--- src/rtl/fc_pkg.sv ---
// Shared types for the fully-connected layer scheduler: FSM states,
// weight-port owner encoding and the default weight address width.
package fc_pkg;

    localparam int ADDR_W_DEF = 15;

    typedef enum logic {
        ST_IDLE = 1'b0,
        ST_RUN  = 1'b1
    } state_t;

    typedef enum logic {
        OWN_L1 = 1'b0,
        OWN_L2 = 1'b1
    } owner_t;

endpackage

--- src/rtl/fc_layer_sched_rr_arb2.sv ---
// Two-way round-robin arbiter: combinational grant, registered priority
// that flips to the other requester after every grant.
module rr_arb2
    import fc_pkg::*;
(
    input  logic   clk,
    input  logic   rst,
    input  logic   req1,
    input  logic   req2,
    output logic   gnt1,
    output logic   gnt2,
    output owner_t owner
);

    owner_t prio;

    assign gnt1  = req1 && (!req2 || prio == OWN_L1);
    assign gnt2  = req2 && !gnt1;
    assign owner = gnt2 ? OWN_L2 : OWN_L1;

    always_ff @(posedge clk) begin
        if (rst) begin
            prio <= OWN_L1;
        end else if (gnt1) begin
            prio <= OWN_L2;
        end else if (gnt2) begin
            prio <= OWN_L1;
        end
    end

endmodule

--- src/rtl/fc_layer_sched.sv ---
// Two-layer FC frame scheduler with hand-off slot and shared weight port.
// Optional per-layer watchdog: define FC_LAYER_SCHED_WATCHDOG_EN.
module fc_layer_sched
    import fc_pkg::*;
#(
    parameter int ADDR_W      = ADDR_W_DEF,
    parameter int RD_LAT      = 1,
    parameter int TIMEOUT_CYC = 65535
) (
    input  logic              clk,
    input  logic              rst,
    input  logic              start,
    input  logic              mode_in,
    output logic              start_rdy,
    output logic              fc1_start,
    output logic              fc1_mode,
    input  logic              fc1_done,
    output logic              fc2_start,
    output logic              fc2_mode,
    input  logic              fc2_done,
    input  logic              req1,
    input  logic [ADDR_W-1:0] addr1,
    output logic              gnt1,
    input  logic              req2,
    input  logic [ADDR_W-1:0] addr2,
    output logic              gnt2,
    output logic              w_en,
    output logic [ADDR_W-1:0] w_addr,
    output logic              rd_vld,
    output logic              rd_owner,
    output logic              frame_done,
    output logic              err
);

    if (RD_LAT < 1 || RD_LAT > 3 || TIMEOUT_CYC < 2) begin : g_bad_cfg
        $error("fc_layer_sched: RD_LAT must be 1..3, TIMEOUT_CYC >= 2");
    end

    state_t l1_st;
    state_t l2_st;
    logic   hv;
    logic   hmode;
    logic   fc2_mode_q;
    logic   l1_to;
    logic   l2_to;

    assign start_rdy = (l1_st == ST_IDLE) && !hv;
    // Slot is drained in the very cycle it is seen, so fc2 launch is combinational
    assign fc2_start = hv && (l2_st == ST_IDLE);
    assign fc2_mode  = fc2_start ? hmode : fc2_mode_q;

`ifdef FC_LAYER_SCHED_WATCHDOG_EN
    localparam int CW = $clog2(TIMEOUT_CYC + 1);

    logic [CW-1:0] l1_cnt;
    logic [CW-1:0] l2_cnt;
    logic          err_q;

    assign l1_to = (l1_st == ST_RUN) && !fc1_done
                && (l1_cnt == CW'(TIMEOUT_CYC - 1));
    assign l2_to = (l2_st == ST_RUN) && !fc2_done
                && (l2_cnt == CW'(TIMEOUT_CYC - 1));
    assign err   = err_q;

    always_ff @(posedge clk) begin
        if (rst) begin
            l1_cnt <= '0;
            l2_cnt <= '0;
            err_q  <= 1'b0;
        end else begin
            l1_cnt <= (l1_st == ST_RUN) ? l1_cnt + 1'b1 : '0;
            l2_cnt <= (l2_st == ST_RUN) ? l2_cnt + 1'b1 : '0;
            if (l1_to || l2_to) begin
                err_q <= 1'b1;
            end
        end
    end
`else
    assign l1_to = 1'b0;
    assign l2_to = 1'b0;
    assign err   = 1'b0;
`endif

    always_ff @(posedge clk) begin
        if (rst) begin
            l1_st     <= ST_IDLE;
            fc1_start <= 1'b0;
            fc1_mode  <= 1'b0;
        end else begin
            fc1_start <= 1'b0;
            case (l1_st)
                ST_IDLE: begin
                    if (start && start_rdy) begin
                        l1_st     <= ST_RUN;
                        fc1_start <= 1'b1;
                        fc1_mode  <= mode_in;
                    end
                end
                ST_RUN: begin
                    if (fc1_done || l1_to) begin
                        l1_st <= ST_IDLE;
                    end
                end
                default: l1_st <= ST_IDLE;
            endcase
        end
    end

    // A fill wins over a drain in the same cycle, so no frame is lost
    always_ff @(posedge clk) begin
        if (rst) begin
            hv    <= 1'b0;
            hmode <= 1'b0;
        end else if ((l1_st == ST_RUN) && fc1_done) begin
            hv    <= 1'b1;
            hmode <= fc1_mode;
        end else if (fc2_start) begin
            hv    <= 1'b0;
        end
    end

    always_ff @(posedge clk) begin
        if (rst) begin
            l2_st      <= ST_IDLE;
            fc2_mode_q <= 1'b0;
            frame_done <= 1'b0;
        end else begin
            frame_done <= 1'b0;
            case (l2_st)
                ST_IDLE: begin
                    if (hv) begin
                        l2_st      <= ST_RUN;
                        fc2_mode_q <= hmode;
                    end
                end
                ST_RUN: begin
                    if (fc2_done) begin
                        l2_st      <= ST_IDLE;
                        frame_done <= 1'b1;
                    end else if (l2_to) begin
                        l2_st      <= ST_IDLE;
                    end
                end
                default: l2_st <= ST_IDLE;
            endcase
        end
    end

    owner_t gnt_own;
    logic   w_own;

    rr_arb2 u_arb (
        .clk   (clk),
        .rst   (rst),
        .req1  (req1),
        .req2  (req2),
        .gnt1  (gnt1),
        .gnt2  (gnt2),
        .owner (gnt_own)
    );

    always_ff @(posedge clk) begin
        if (rst) begin
            w_en   <= 1'b0;
            w_addr <= '0;
            w_own  <= 1'b0;
        end else begin
            w_en  <= gnt1 || gnt2;
            w_own <= gnt_own;
            if (gnt1) begin
                w_addr <= addr1;
            end else if (gnt2) begin
                w_addr <= addr2;
            end
        end
    end

    logic [RD_LAT-1:0] vld_sr;
    logic [RD_LAT-1:0] own_sr;

    always_ff @(posedge clk) begin
        if (rst) begin
            vld_sr <= '0;
            own_sr <= '0;
        end else begin
            vld_sr[0] <= w_en;
            own_sr[0] <= w_own;
            for (int i = 1; i < RD_LAT; i++) begin
                vld_sr[i] <= vld_sr[i-1];
                own_sr[i] <= own_sr[i-1];
            end
        end
    end

    assign rd_vld   = vld_sr[RD_LAT-1];
    assign rd_owner = own_sr[RD_LAT-1];

endmodule

--- config.mk ---
export PLATFORM = ihp-sg13g2
export DESIGN_NAME = fc_layer_sched
export DESIGN_NICKNAME = d
export VERILOG_FILES = /design/src/rtl/fc_pkg.sv /design/src/rtl/fc_layer_sched_rr_arb2.sv /design/src/rtl/fc_layer_sched.sv
export SDC_FILE = /design/constraint.sdc
export NUM_CORES = 1
export LEC_CHECK = 0
export ABC_AREA = 1
export BUFFER_PORTS_ARGS = -buffer_cell sg13g2_buf_2
export CORE_MARGIN = 20
export CORE_UTILIZATION = 25
export CTS_CLUSTER_SIZE = 4
export DETAILED_ROUTE_END_ITERATION = 8
export MAX_ROUTING_LAYER = Metal4
export PLACE_DENSITY = 0.43
export REMOVE_ABC_BUFFERS = 1
export SLEW_MARGIN = 0
export SYNTH_ARGS = -nofsm -noshare
export SYNTH_HDL_FRONTEND = slang
export SYNTH_SLANG_ARGS = --single-unit
export TNS_END_PERCENT = 1
--- constraint.sdc ---
create_clock -name clk -period 1.35 [get_ports clk]
set_input_delay 0.0675 -clock clk [delete_from_list [all_inputs] [get_ports clk]]
set_output_delay 0.0675 -clock clk [all_outputs]
set_load 0.05 [all_outputs]
Word-level counts from Yosys, hierarchy flattened
Index checks and enable logic that the tools add are counted.
{ "word_totals": {"ff_bits": 28, "in_bits": 38, "out_inout_bits": 27, "word_cells": 49} }
{ "classes": {"mux": 15, "n_bitwise": 3, "reduce_logical": 17} }
{ "op_table": {"columns": ["operator", "count"], "rows": [
  ["$mux 15", 2],
  ["$mux 1", 11],
  ["$logic_and 1x1->1", 6],
  ["$pmux 1 s2", 2],
  ["$reduce_and 2->1", 2],
  ["$reduce_bool 2->1", 2],
  ["$reduce_or 2->1", 2],
  ["$logic_not 1->1", 3],
  ["$not 1->1", 3],
  ["$logic_or 1x1->1", 2]
]} }

Longest topological paths before layout
Gate-level depths: netlist (run 1).
{ "logic_depth": {"word_depth": 7, "ltp_mapped": 6, "mapped_depth_nobuf": 5} }

Hierarchy
A second synthesis (run 1) with hierarchy kept.
{ "unflattened": {"hier_cells": 171, "hier_area_um2": 2569.2} }
{ "by_module_without_submodules": {"columns": ["mod", "instances", "cells_per_inst", "area_each_um2", "seq_area_each_um2"], "rows": [
  ["fc_layer_sched", 1, 159, 2431.3, 1322.7],
  ["rr_arb2", 1, 12, 137.9, 49.0]
]} }

Worst setup path after synthesis (run 1)
No wires, ideal clock.
{ "synth_timing": {"path_type": "register to output", "startpoint": "reg u_arb.prio", "endpoint": "out gnt2", "t_arrival_ns": 0.886, "setup_slack_ns": 0.397, "stages_incl_launch_ff": 6, "n_path_buf": 1, "cell_sequence": "dfrbpq_1 -> nand2_2 -> nand2_2 -> buf_8 -> inv_2 -> nor2_1"} }
{ "synth_between": {"elab_chain_len": 5} }
{ "synth_lines": {"columns": ["item", "line", "source"], "rows": [
  ["start: declaration", "fc_layer_sched_rr_arb2.sv:15", "owner_t prio;"],
  ["start signal: assignment", "fc_layer_sched_rr_arb2.sv:23", "prio <= OWN_L1;"],
  ["start signal: assignment", "fc_layer_sched_rr_arb2.sv:25", "prio <= OWN_L2;"],
  ["start signal: assignment", "fc_layer_sched_rr_arb2.sv:27", "prio <= OWN_L1;"],
  ["$not 1->1", "fc_layer_sched_rr_arb2.sv:17", "assign gnt1 = req1 && (!req2 || prio == OWN_L1);"],
  ["$logic_or 1x1->1", "fc_layer_sched_rr_arb2.sv:17", null],
  ["$logic_and 1x1->1", "fc_layer_sched_rr_arb2.sv:17", null],
  ["named net gnt1", "fc_layer_sched.sv:23", "output logic gnt1,"],
  ["$logic_not 1->1", "fc_layer_sched_rr_arb2.sv:18", "assign gnt2 = req2 && !gnt1;"],
  ["$logic_and 1x1->1", "fc_layer_sched_rr_arb2.sv:18", null],
  ["end: declaration", "fc_layer_sched.sv:26", "output logic gnt2,"]
]} }
The timed path passes the listed nets, and every way through them passes these cells.

Final worst setup path (run 1)
{ "layout_timing": {"startpoint": "reg u_arb.prio", "endpoint": "out gnt2"} }
{ "layout_between": {"elab_chain_len": 5} }
{ "layout_lines": {"columns": ["item", "line"], "rows": [
  ["$not 1->1", "fc_layer_sched_rr_arb2.sv:17"],
  ["$logic_or 1x1->1", "fc_layer_sched_rr_arb2.sv:17"],
  ["$logic_and 1x1->1", "fc_layer_sched_rr_arb2.sv:17"],
  ["$logic_not 1->1", "fc_layer_sched_rr_arb2.sv:18"],
  ["$logic_and 1x1->1", "fc_layer_sched_rr_arb2.sv:18"]
]} }
No other way between the ends.

==> results of run 1 <==
synthesized netlist by cell type:
cell type and instances:
nand2b_1 1, a21oi_2 1, buf_8 3, buf_1 3, nor3_1 2, tiehi 1, inv_4 1, buf_2 1
nor2b_1 3, nand3_1 31, dfrbpq_1 28, a21oi_1 6, nor2_1 3, buf_16 1, tielo 1, nand2_1 53
nand2_2 3, inv_1 36, inv_2 1, o21ai_1 2, nor3_2 1
sequential cells by signal, indices dropped and copies added (netlist names):
register / flops
fc2_mode_q: 1
fc1_start: 1
hmode: 1
w_addr: 15
rd_vld: 1
u_arb.prio: 1
w_own: 1
frame_done: 1
w_en: 1
l2_st: 1
hv: 1
fc1_mode: 1
rd_owner: 1
l1_st: 1
layout by cell type (no fill, tap or decap):
| cell | count |
|---|---|
| buf_2 | 64 |
| nand2_1 | 53 |
| inv_1 | 36 |
| nand3_1 | 31 |
| dfrbpq_1 | 28 |
| tiehi | 28 |
| buf_1 | 10 |
| a21oi_1 | 6 |
| buf_4 | 5 |
| nand2_2 | 3 |
| nor2_1 | 3 |
| nor2b_1 | 3 |
| o21ai_1 | 2 |
| nor3_1 | 2 |
| inv_2 | 1 |
| inv_4 | 1 |
| a21oi_2 | 1 |
| nor3_2 | 1 |
| nand2b_1 | 1 |
| tielo | 1 |
power by group through the flow:
| stage | combinational [mW] | sequential (mW) | clock, mW |
|---|---|---|---|
| final | 0.275 | 1.20 | 0.307 |
| after global routing | 0.302 | 1.20 | 0.348 |
| after CTS | 0.279 | 1.20 | 0.327 |
| after detailed placement | 0.279 | 1.21 | 0 |
| after global placement | 0.279 | 1.21 | 0 |
| after floorplan | 0.0914 | 1.28 | 0 |
stage by stage:
step,util (%),hold WS (ns),cells
after CTS,33.8,0.0232,280
after detailed placement,33.1,0.234,275
after global routing,33.8,0.0246,280
after floorplan,-,0.120,201
after global placement,33.1,0.242,275
final,33.8,0.0356,280
cells by family (layout without fill, tap and decap cells):
kind of cell	after synthesis	count (layout)	share of synthesized area, %
AO/OA/AOI/OAI	9	9	3.32
flip-flops	28	28	52.2
buffers and inverters	46	117	13.8
AND/OR/NAND/NOR	97	97	30.1
other	2	29	0.553
routing by layer:
metal / vias up / routed length, um / part of all wire [%]
Metal1: 740 / - / -
Metal2: 502 / 2890 / 50
Metal3: 0 / 2860 / 50
Metal4: 0 / 0 / 0
Metal5: - / 0 / 0
worst min path at each step:
stage                                  endpoint  cells after the start     start  slack (ns)
after CTS                 frame_done$_SDFF_PP0_                      3  fc2_done        0.02
after global placement    frame_done$_SDFF_PP0_                      3  fc2_done        0.24
after global routing      frame_done$_SDFF_PP0_                      3  fc2_done        0.02
final                     frame_done$_SDFF_PP0_                      3  fc2_done        0.04
after floorplan           fc1_mode$_SDFFE_PP0P_                      1       rst        0.12
after detailed placement  frame_done$_SDFF_PP0_                      3  fc2_done        0.23
worst min-delay path, delay by kind of cell:
family,cells,cell delay (ns)
buffers and inverters,2,0.10
and+or+nand+nor,1,0.03
cell type report:
type | instances | area share [%]
Tie cell | 29 | 6.19
Timing Repair Buffer | 74 | 19.2
Sequential cell | 28 | 40.3
Inverter | 38 | 6.30
Multi-Input combinational cell | 106 | 25.8
Clock buffer | 5 | 2.13
==> impl_metrics.py, run 1 <==
metrics = {
    "final_layout": {
        "layout.nets": 320,
        "syn_to_final_growth_pct": 29.5,
        "stdcell_area_um2": 3400,
        "regArea_um2": 1370,
        "multiInputGateArea_um2": 878,
        "antenna_cells": 0,
        "layout-drive-gt1-share_pct": 27.1,
        "fillers": 716,
    },
    "status": {
        "run_status": "finished, final reports clean",
    },
    "power": {
        "power_density_nw_per_um2": 523,
        "p_seq_share_pct": 67.3,
        "switching_share_pct": 20.8,
        "ir_drop_v": 0.00413,
        "p_total_mw": 1.78,
        "p_switching_mw": 0.370,
        "pwr-share-comb_pct": 15.4,
        "clkPwrFrac_pct": 17.3,
        "p_int_mw": 1.41,
        "p_leak_nw": 418,
    },
    "timing": {
        "max_freq_ghz": 0.936,
        "period_share_pct": 79.1,
        "clock_skew_ns": 0.00377,
        "worst_pin_slew_ns": 0.241,
        "hold_viol": 0,
        "worst_slack_ns": 0.282,
        "final.setup.tns_ns": 0,
        "setup_viol": 0,
        "slew_viol_final": 0,
        "relSlewSlack_pct": 90.4,
        "drv_fanout": 0,
        "period_needed_ns": 1.07,
        "rsz0062_at_grt": "false",
    },
    "synth": {
        "syn_inst": 182,
        "ys_ff_latch": 28,
        "syn_avg_cell_area_um2": 14.4,
        "synth_top_cell_area_share_pct": 52.2,
        "ys_warn_count": 1,
        "syn-cell-area_um2": 2630,
        "yosys.cell_types.count": 21,
        "synth_area_leaders": "dfrbpq_1 (52%), nand2_1 (15%), nand3_1 (11%)",
        "synth_top_area_cell": "dfrbpq_1",
        "ys_seq_area_share_pct": 52.2,
    },
    "global_route": {
        "grt_max_degree": 9,
        "grt_first_pass_wirelength_um": 8860,
        "grt_overflow": 0,
        "grtUsagemetal4_pct": 0,
        "grt_pass1_vias": 1477,
        "antenna_found_initial": 0,
        "gr-max-usage-layer": "Metal2",
        "grt_use_metal3_pct": 7.47,
        "metal2_usage_pct": 8.75,
        "grt_util_all_layers_pct": 5.61,
    },
    "setup_path": {
        "reg2reg_from": "u_arb.prio$_SDFFE_PP0P_",
        "path_depth": 6,
        "setup.worst_path.end": "gnt2",
        "critPathKind": "reg -> out",
        "crit_path_top_delay_cell": "dfrbpq_1",
        "cp_top_family": "buffers and inverters",
        "path_cells": "nand2_2, nand2_2, buf_1, inv_2, nor2_1, buf_2",
        "critPathCaptureType": "primary output",
        "cp_num_buf_inv": 3,
        "slowest_delay_ns": 0.20,
        "cp.arrival_ns": 1.00,
        "r2r_end": "w_addr[9]$_SDFFE_PP0P_",
        "critPathRequiredTime_ns": 1.28,
        "cp_max_fo": 8,
        "r2r_cells": 6,
        "r2r_slack_ns": 0.53,
        "cp-start-kind": "flop",
        "crit_start": "u_arb.prio$_SDFFE_PP0P_",
        "crit_top_cell": "nand2_2",
    },
    "routing": {
        "vias": 1242,
        "drcViolationCount": 0,
        "wl_per_cell_um": 20.5,
        "drt_wl_total_um": 5750,
        "final_antenna_net_count": 0,
        "avgViaCountPerCell": 4.44,
        "drt-pass1-iter-count": 3,
        "drt_iter0_markers": 28,
    },
    "place": {
        "gp_congestion": 0.665,
        "io_buffer_count": 63,
        "dp_hpwl_um": 4860,
        "dp_slack_ns": 0.458,
        "dpl-instance-area_um2": 3330,
    },
    "die": {
        "initial_core_util_pct": 26.1,
        "tap_cells": 0,
        "die_area_um2": 20300,
        "coreArea_um2": 10000,
        "die_h_um": 142,
        "dieWidth_um": 142,
        "rows": 26,
        "ios": 65,
    },
    "clocking": {
        "cts_root_buffer": "buf_4",
        "cts_resized": 0,
        "clkTransAtPathRegs_ns": 0.05,
        "cts_tree": "built",
        "holdBufCountCts": 0,
        "cts_max_path_buffers": 2,
        "clock_sinks": 28,
        "numCtsBuffers": 5,
        "cts-htree-levels": 2,
        "clock_latency_ns": 0.19,
        "cts_setup_buffers": 0,
    },
    "worst_hold_path": {
        "min_path_type": "in -> reg",
    },
    "flow_run": {
        "cap_violations": 0,
    },
}
No activity file was read; power rests on OpenSTA's default activity.
==> run 2: changes to the inputs <==
- clock period: 1.35 -> 1.08 ns (I/O delays scaled with it)
==> run 2 against run 1 <==
Clock-buffer cell count stayed put. Largest power group unchanged. Via count is 1.4% higher. Final area hardly changed. Combinational power is 25% higher. Sequential power is 24% higher. Critical endpoint unchanged. Setup slack worse by 0.17 ns.
==> impl_metrics.py, run 2 (synthesized netlist as in run 1, its figures left out) <==
metrics = {
    "status": {
        "run_status": "finished, final reports clean",
    },
    "setup_path": {
        "slowest_delay_ns": 0.20,
        "path_cells": "nand2_2, nand2_2, buf_2, inv_2, nor2_1, buf_2",
        "cp.arrival_ns": 0.91,
        "r2r_slack_ns": 0.25,
        "r2r_cells": 6,
        "critPathCaptureType": "primary output",
        "cp_top_family": "buffers and inverters",
        "cp_num_buf_inv": 3,
        "cp_max_fo": 8,
        "cp-start-kind": "flop",
        "reg2reg_from": "u_arb.prio$_SDFFE_PP0P_",
        "r2r_end": "w_addr[7]$_SDFFE_PP0P_",
        "critPathKind": "reg -> out",
        "crit_path_top_delay_cell": "dfrbpq_1",
        "critPathRequiredTime_ns": 1.03,
    },
    "final_layout": {
        "layout.cells.non_filler": 280,
        "stdcell_area_um2": 3400,
        "fillers": 710,
        "largest_register_ffs": 15,
        "final_cell_mix": "buf_2 (65), nand2_1 (53), inv_1 (36), nand3_1 (31)",
        "utilization_pct": 33.9,
        "antenna_cells": 0,
        "mostFrequentLayoutCell": "buf_2",
        "max_flop_register": "w_addr",
        "syn_to_final_growth_pct": 29.6,
        "layout-drive-gt1-share_pct": 27.5,
        "layout.nets": 320,
    },
    "routing": {
        "avgViaCountPerCell": 4.50,
        "final_antenna_net_count": 0,
        "drt-pass1-iter-count": 4,
        "vias": 1259,
        "drcViolationCount": 0,
        "wl_per_cell_um": 20.8,
        "drt_wl_total_um": 5840,
        "drt_iter0_markers": 56,
    },
    "worst_hold_path": {
        "min_from": "fc2_done",
        "min_path_type": "in -> reg",
        "min_path_cells": 3,
        "hold_end": "frame_done$_SDFF_PP0_",
    },
    "place": {
        "gp_congestion": 0.666,
        "dpl-instance-area_um2": 3330,
        "io_buffer_count": 63,
        "placed_cells": 275,
        "dp_hpwl_um": 4850,
    },
    "die": {
        "initial_core_util_pct": 26.1,
        "dieWidth_um": 142,
        "rows": 26,
        "tap_cells": 0,
        "die_area_um2": 20300,
        "die_h_um": 142,
        "ios": 65,
        "coreArea_um2": 10000,
    },
    "clocking": {
        "cts_root_buffer": "buf_4",
        "cts_max_path_buffers": 2,
        "cts_setup_buffers": 0,
        "cts_tree": "built",
        "cts-htree-levels": 2,
        "numCtsBuffers": 5,
        "clock_sinks": 28,
        "clock_latency_ns": 0.20,
        "holdBufCountCts": 0,
        "clkTransAtPathRegs_ns": 0.05,
        "cts_resized": 0,
    },
    "global_route": {
        "grt_max_degree": 9,
        "grt_overflow": 0,
        "antenna_found_initial": 0,
        "grt_first_pass_wirelength_um": 8710,
        "grt_util_all_layers_pct": 5.58,
        "grt_pass1_vias": 1412,
    },
    "timing": {
        "slew_viol_final": 0,
        "whs_ns": 0.0270,
        "rsz0062_at_grt": "false",
        "worst_pin_slew_ns": 0.194,
        "drv_fanout": 0,
        "period_needed_ns": 0.966,
        "setup_viol": 0,
        "final.setup.tns_ns": 0,
        "relSlewSlack_pct": 92.3,
        "hold_viol": 0,
        "max_freq_ghz": 1.03,
        "clock_skew_ns": 0.00464,
        "period_share_pct": 89.5,
    },
    "flow_run": {
        "cap_violations": 0,
    },
    "power": {
        "power_density_nw_per_um2": 654,
        "p_leak_nw": 420,
        "ir_drop_v": 0.00332,
    },
}
-- run 2: changes by cell type in the layout (fill, tap and decap cells not counted) --
cell   previous run  this run
buf_1            10         9
buf_2            64        65
-- run 2: worst reg2reg max path, stage delays in order (launching register included) --
cell and delay [ns]:
dfrbpq_1 0.20, nand2_2 0.09, nand2_2 0.05, buf_1 0.19
nand2_1 0.09, nand3_1 0.06, nand2_1 0.05
-- run 2: layout make-up --
class                           instances  area, um^2  area share, %
Multi-Input combinational cell        106         878           25.8
Timing Repair Buffer                   74         655           19.3
Sequential cell                        28        1370           40.3
Tie cell                               29         210           6.19
Clock buffer                            5        72.6           2.13
Inverter                               38         214           6.29
-- run 2: power by group --
group / switching [mW] / internal, mW
sequential: 0.0208 / 1.47
clock: 0.215 / 0.172
combinational: 0.229 / 0.114
total: 0.465 / 1.76
-- run 2: worst max-delay path by stage --
stage               depth (start not counted)                    start                       to
global route                                6  u_arb.prio$_SDFFE_PP0P_                     gnt2
detailed placement                          6  u_arb.prio$_SDFFE_PP0P_   w_addr[7]$_SDFFE_PP0P_
global placement                            6                     req1  w_addr[13]$_SDFFE_PP0P_
CTS                                         6  u_arb.prio$_SDFFE_PP0P_                     gnt2
floorplan                                   4  u_arb.prio$_SDFFE_PP0P_                     gnt2
finish                                      6  u_arb.prio$_SDFFE_PP0P_                     gnt2
-- run 2: through the flow --
stage	setup WS, ns	total power, mW
final	0.114	2.23
after global routing	0.0184	2.32
after CTS	0.0201	2.26
after detailed placement	0.246	1.86
after global placement	0.244	1.86
after floorplan	0.0360	1.72
-- run 2: per-layer routing --
metal / global-route usage, % / part of all wire [%] / vias up / routed length, um
Metal5: - / 0 / - / 0
Metal1: - / - / 739 / -
Metal3: 7.10 / 48 / 6 / 2810
Metal2: 9.17 / 51 / 514 / 2990
Metal4: 0 / 0.70 / 0 / 41
==> run 3: changes to the inputs <==
- clock period: 1.08 -> 1.17 ns (I/O delays scaled with it)
==> run 3 against run 2 <==
Sequential share of layout area barely moved. Wire length fell by 0.17%. Die area did not move. Clock-buffer cell count did not move. Clock skew barely moved. First-iteration DRC count fell by 68%. Power fell by 7.5%. Hold slack got worse by 0.0072 ns. Global-route usage rose by 0.070 points. Highest routed layer unchanged.
==> impl_metrics.py, run 3 (synthesized netlist as in run 1, its figures left out) <==
metrics = {
    "place": {
        "dp_hpwl_um": 4860,
        "io_buffer_count": 63,
        "gp_congestion": 0.667,
        "dpl-instance-area_um2": 3330,
        "dp_slack_ns": 0.340,
    },
    "power": {
        "power_density_nw_per_um2": 605,
        "p_switching_mw": 0.435,
        "p_leak_nw": 421,
        "clkPwrFrac_pct": 17.5,
        "switching_share_pct": 21.1,
        "p_int_mw": 1.62,
        "ir_drop_v": 0.0150,
        "p_seq_share_pct": 67.0,
        "p_total_mw": 2.06,
        "pwr-share-comb_pct": 15.5,
    },
    "timing": {
        "period_share_pct": 88.3,
        "max_freq_ghz": 0.968,
        "worst_slack_ns": 0.137,
        "hold_viol": 0,
        "setup_viol": 0,
        "period_needed_ns": 1.03,
        "worst_pin_slew_ns": 0.200,
        "final.setup.tns_ns": 0,
        "rsz0062_at_grt": "false",
        "drv_fanout": 0,
        "slew_viol_final": 0,
        "relSlewSlack_pct": 92.0,
        "clock_skew_ns": 0.00494,
        "whs_ns": 0.0198,
    },
    "clocking": {
        "numCtsBuffers": 5,
        "cts_max_path_buffers": 2,
        "cts-htree-levels": 2,
        "cts_root_buffer": "buf_4",
        "cts_setup_buffers": 0,
        "clock_latency_ns": 0.20,
        "cts_tree": "built",
        "holdBufCountCts": 0,
        "clock_sinks": 28,
        "cts_resized": 0,
        "clkTransAtPathRegs_ns": 0.05,
    },
    "routing": {
        "wl_metal4_um": 36,
        "drt_wl_total_um": 5830,
        "drt_iter0_markers": 18,
        "wl_per_cell_um": 20.7,
        "wl_metal3_um": 2910,
        "drt-pass1-iter-count": 2,
        "drcViolationCount": 0,
        "avgViaCountPerCell": 4.43,
        "metal2Wirelength_um": 2880,
        "vias": 1245,
        "final_antenna_net_count": 0,
    },
    "flow_run": {
        "cap_violations": 0,
    },
    "global_route": {
        "grt_first_pass_wirelength_um": 8760,
        "grt_pass1_vias": 1405,
        "grt_max_degree": 9,
        "grt_util_all_layers_pct": 5.65,
        "antenna_found_initial": 0,
        "grt_overflow": 0,
    },
    "final_layout": {
        "antenna_cells": 0,
        "stdcell_area_um2": 3410,
        "layout-drive-gt1-share_pct": 26.7,
        "syn_to_final_growth_pct": 29.7,
        "mostFrequentLayoutCell": "buf_2",
        "largest_register_ffs": 15,
        "layout.nets": 321,
        "final_cell_mix": "buf_2 (63), nand2_1 (53), inv_1 (36), nand3_1 (31)",
        "max_flop_register": "w_addr",
    },
    "setup_path": {
        "cp.arrival_ns": 0.97,
        "r2r_end": "w_addr[11]$_SDFFE_PP0P_",
        "r2r_slack_ns": 0.36,
        "crit_start": "u_arb.prio$_SDFFE_PP0P_",
        "cp_max_fo": 8,
        "critPathCaptureType": "primary output",
        "cp-start-kind": "flop",
        "setup.worst_path.end": "gnt2",
        "r2r_cells": 6,
        "critPathKind": "reg -> out",
        "reg2reg_from": "u_arb.prio$_SDFFE_PP0P_",
        "critPathRequiredTime_ns": 1.11,
    },
    "die": {
        "rows": 26,
        "die_area_um2": 20300,
        "initial_core_util_pct": 26.1,
        "dieWidth_um": 142,
        "ios": 65,
        "coreArea_um2": 10000,
        "tap_cells": 0,
        "die_h_um": 142,
    },
    "worst_hold_path": {
        "min_path_type": "in -> reg",
    },
    "status": {
        "run_status": "finished, final reports clean",
    },
}
[run 3: cell count changes in the layout (fill, tap and decap cells not counted)]
cell | previous run | this run
buf_1 | 9 | 12
buf_2 | 65 | 63
[run 3: final cells by class]
type / count / area, um^2
inverter: 38 / 214
clock buffer: 5 / 72.6
tie: 29 / 210
timing repair buffer: 75 / 659
multi-input combinational: 106 / 878
sequential: 28 / 1370
fill: 704 / 6640
[run 3: worst min-delay path by stage]
stage	start	end	slack [ns]	cells after the start
after floorplan	rst	fc1_mode$_SDFFE_PP0P_	0.11	1
after global placement	fc2_done	frame_done$_SDFF_PP0_	0.23	3
after detailed placement	fc2_done	frame_done$_SDFF_PP0_	0.23	3
after CTS	fc2_done	frame_done$_SDFF_PP0_	0.01	3
after global routing	fc2_done	frame_done$_SDFF_PP0_	0.02	3
final	fc2_done	frame_done$_SDFF_PP0_	0.02	3
[run 3: worst max-delay path, cell delays in order, from the launching register on]
cell and delay, ns:
dfrbpq_1 0.20, nand2_2 0.08, nand2_2 0.05, buf_1 0.17, inv_2 0.06, nor2_1 0.06
buf_2 0.15
[run 3: routing by layer]
metal,share of wire (%),GRT usage (%)
Metal5,0,-
Metal4,0.62,0
Metal3,50,7.40
Metal2,49,9.00
[run 3: per-stage QoR]
stage | util (%) | cells
finish | 33.9 | 281
detailed placement | 33.2 | 276
CTS | 33.9 | 281
floorplan | - | 201
global placement | 33.2 | 276
global route | 33.9 | 281
[run 3: power groups by stage]
stage | clock network [mW] | registers (mW) | logic [mW]
floorplan | 0 | 1.48 | 0.105
global placement | 0 | 1.40 | 0.324
detailed placement | 0 | 1.40 | 0.323
CTS | 0.377 | 1.38 | 0.324
global route | 0.406 | 1.38 | 0.350
finish | 0.361 | 1.38 | 0.318
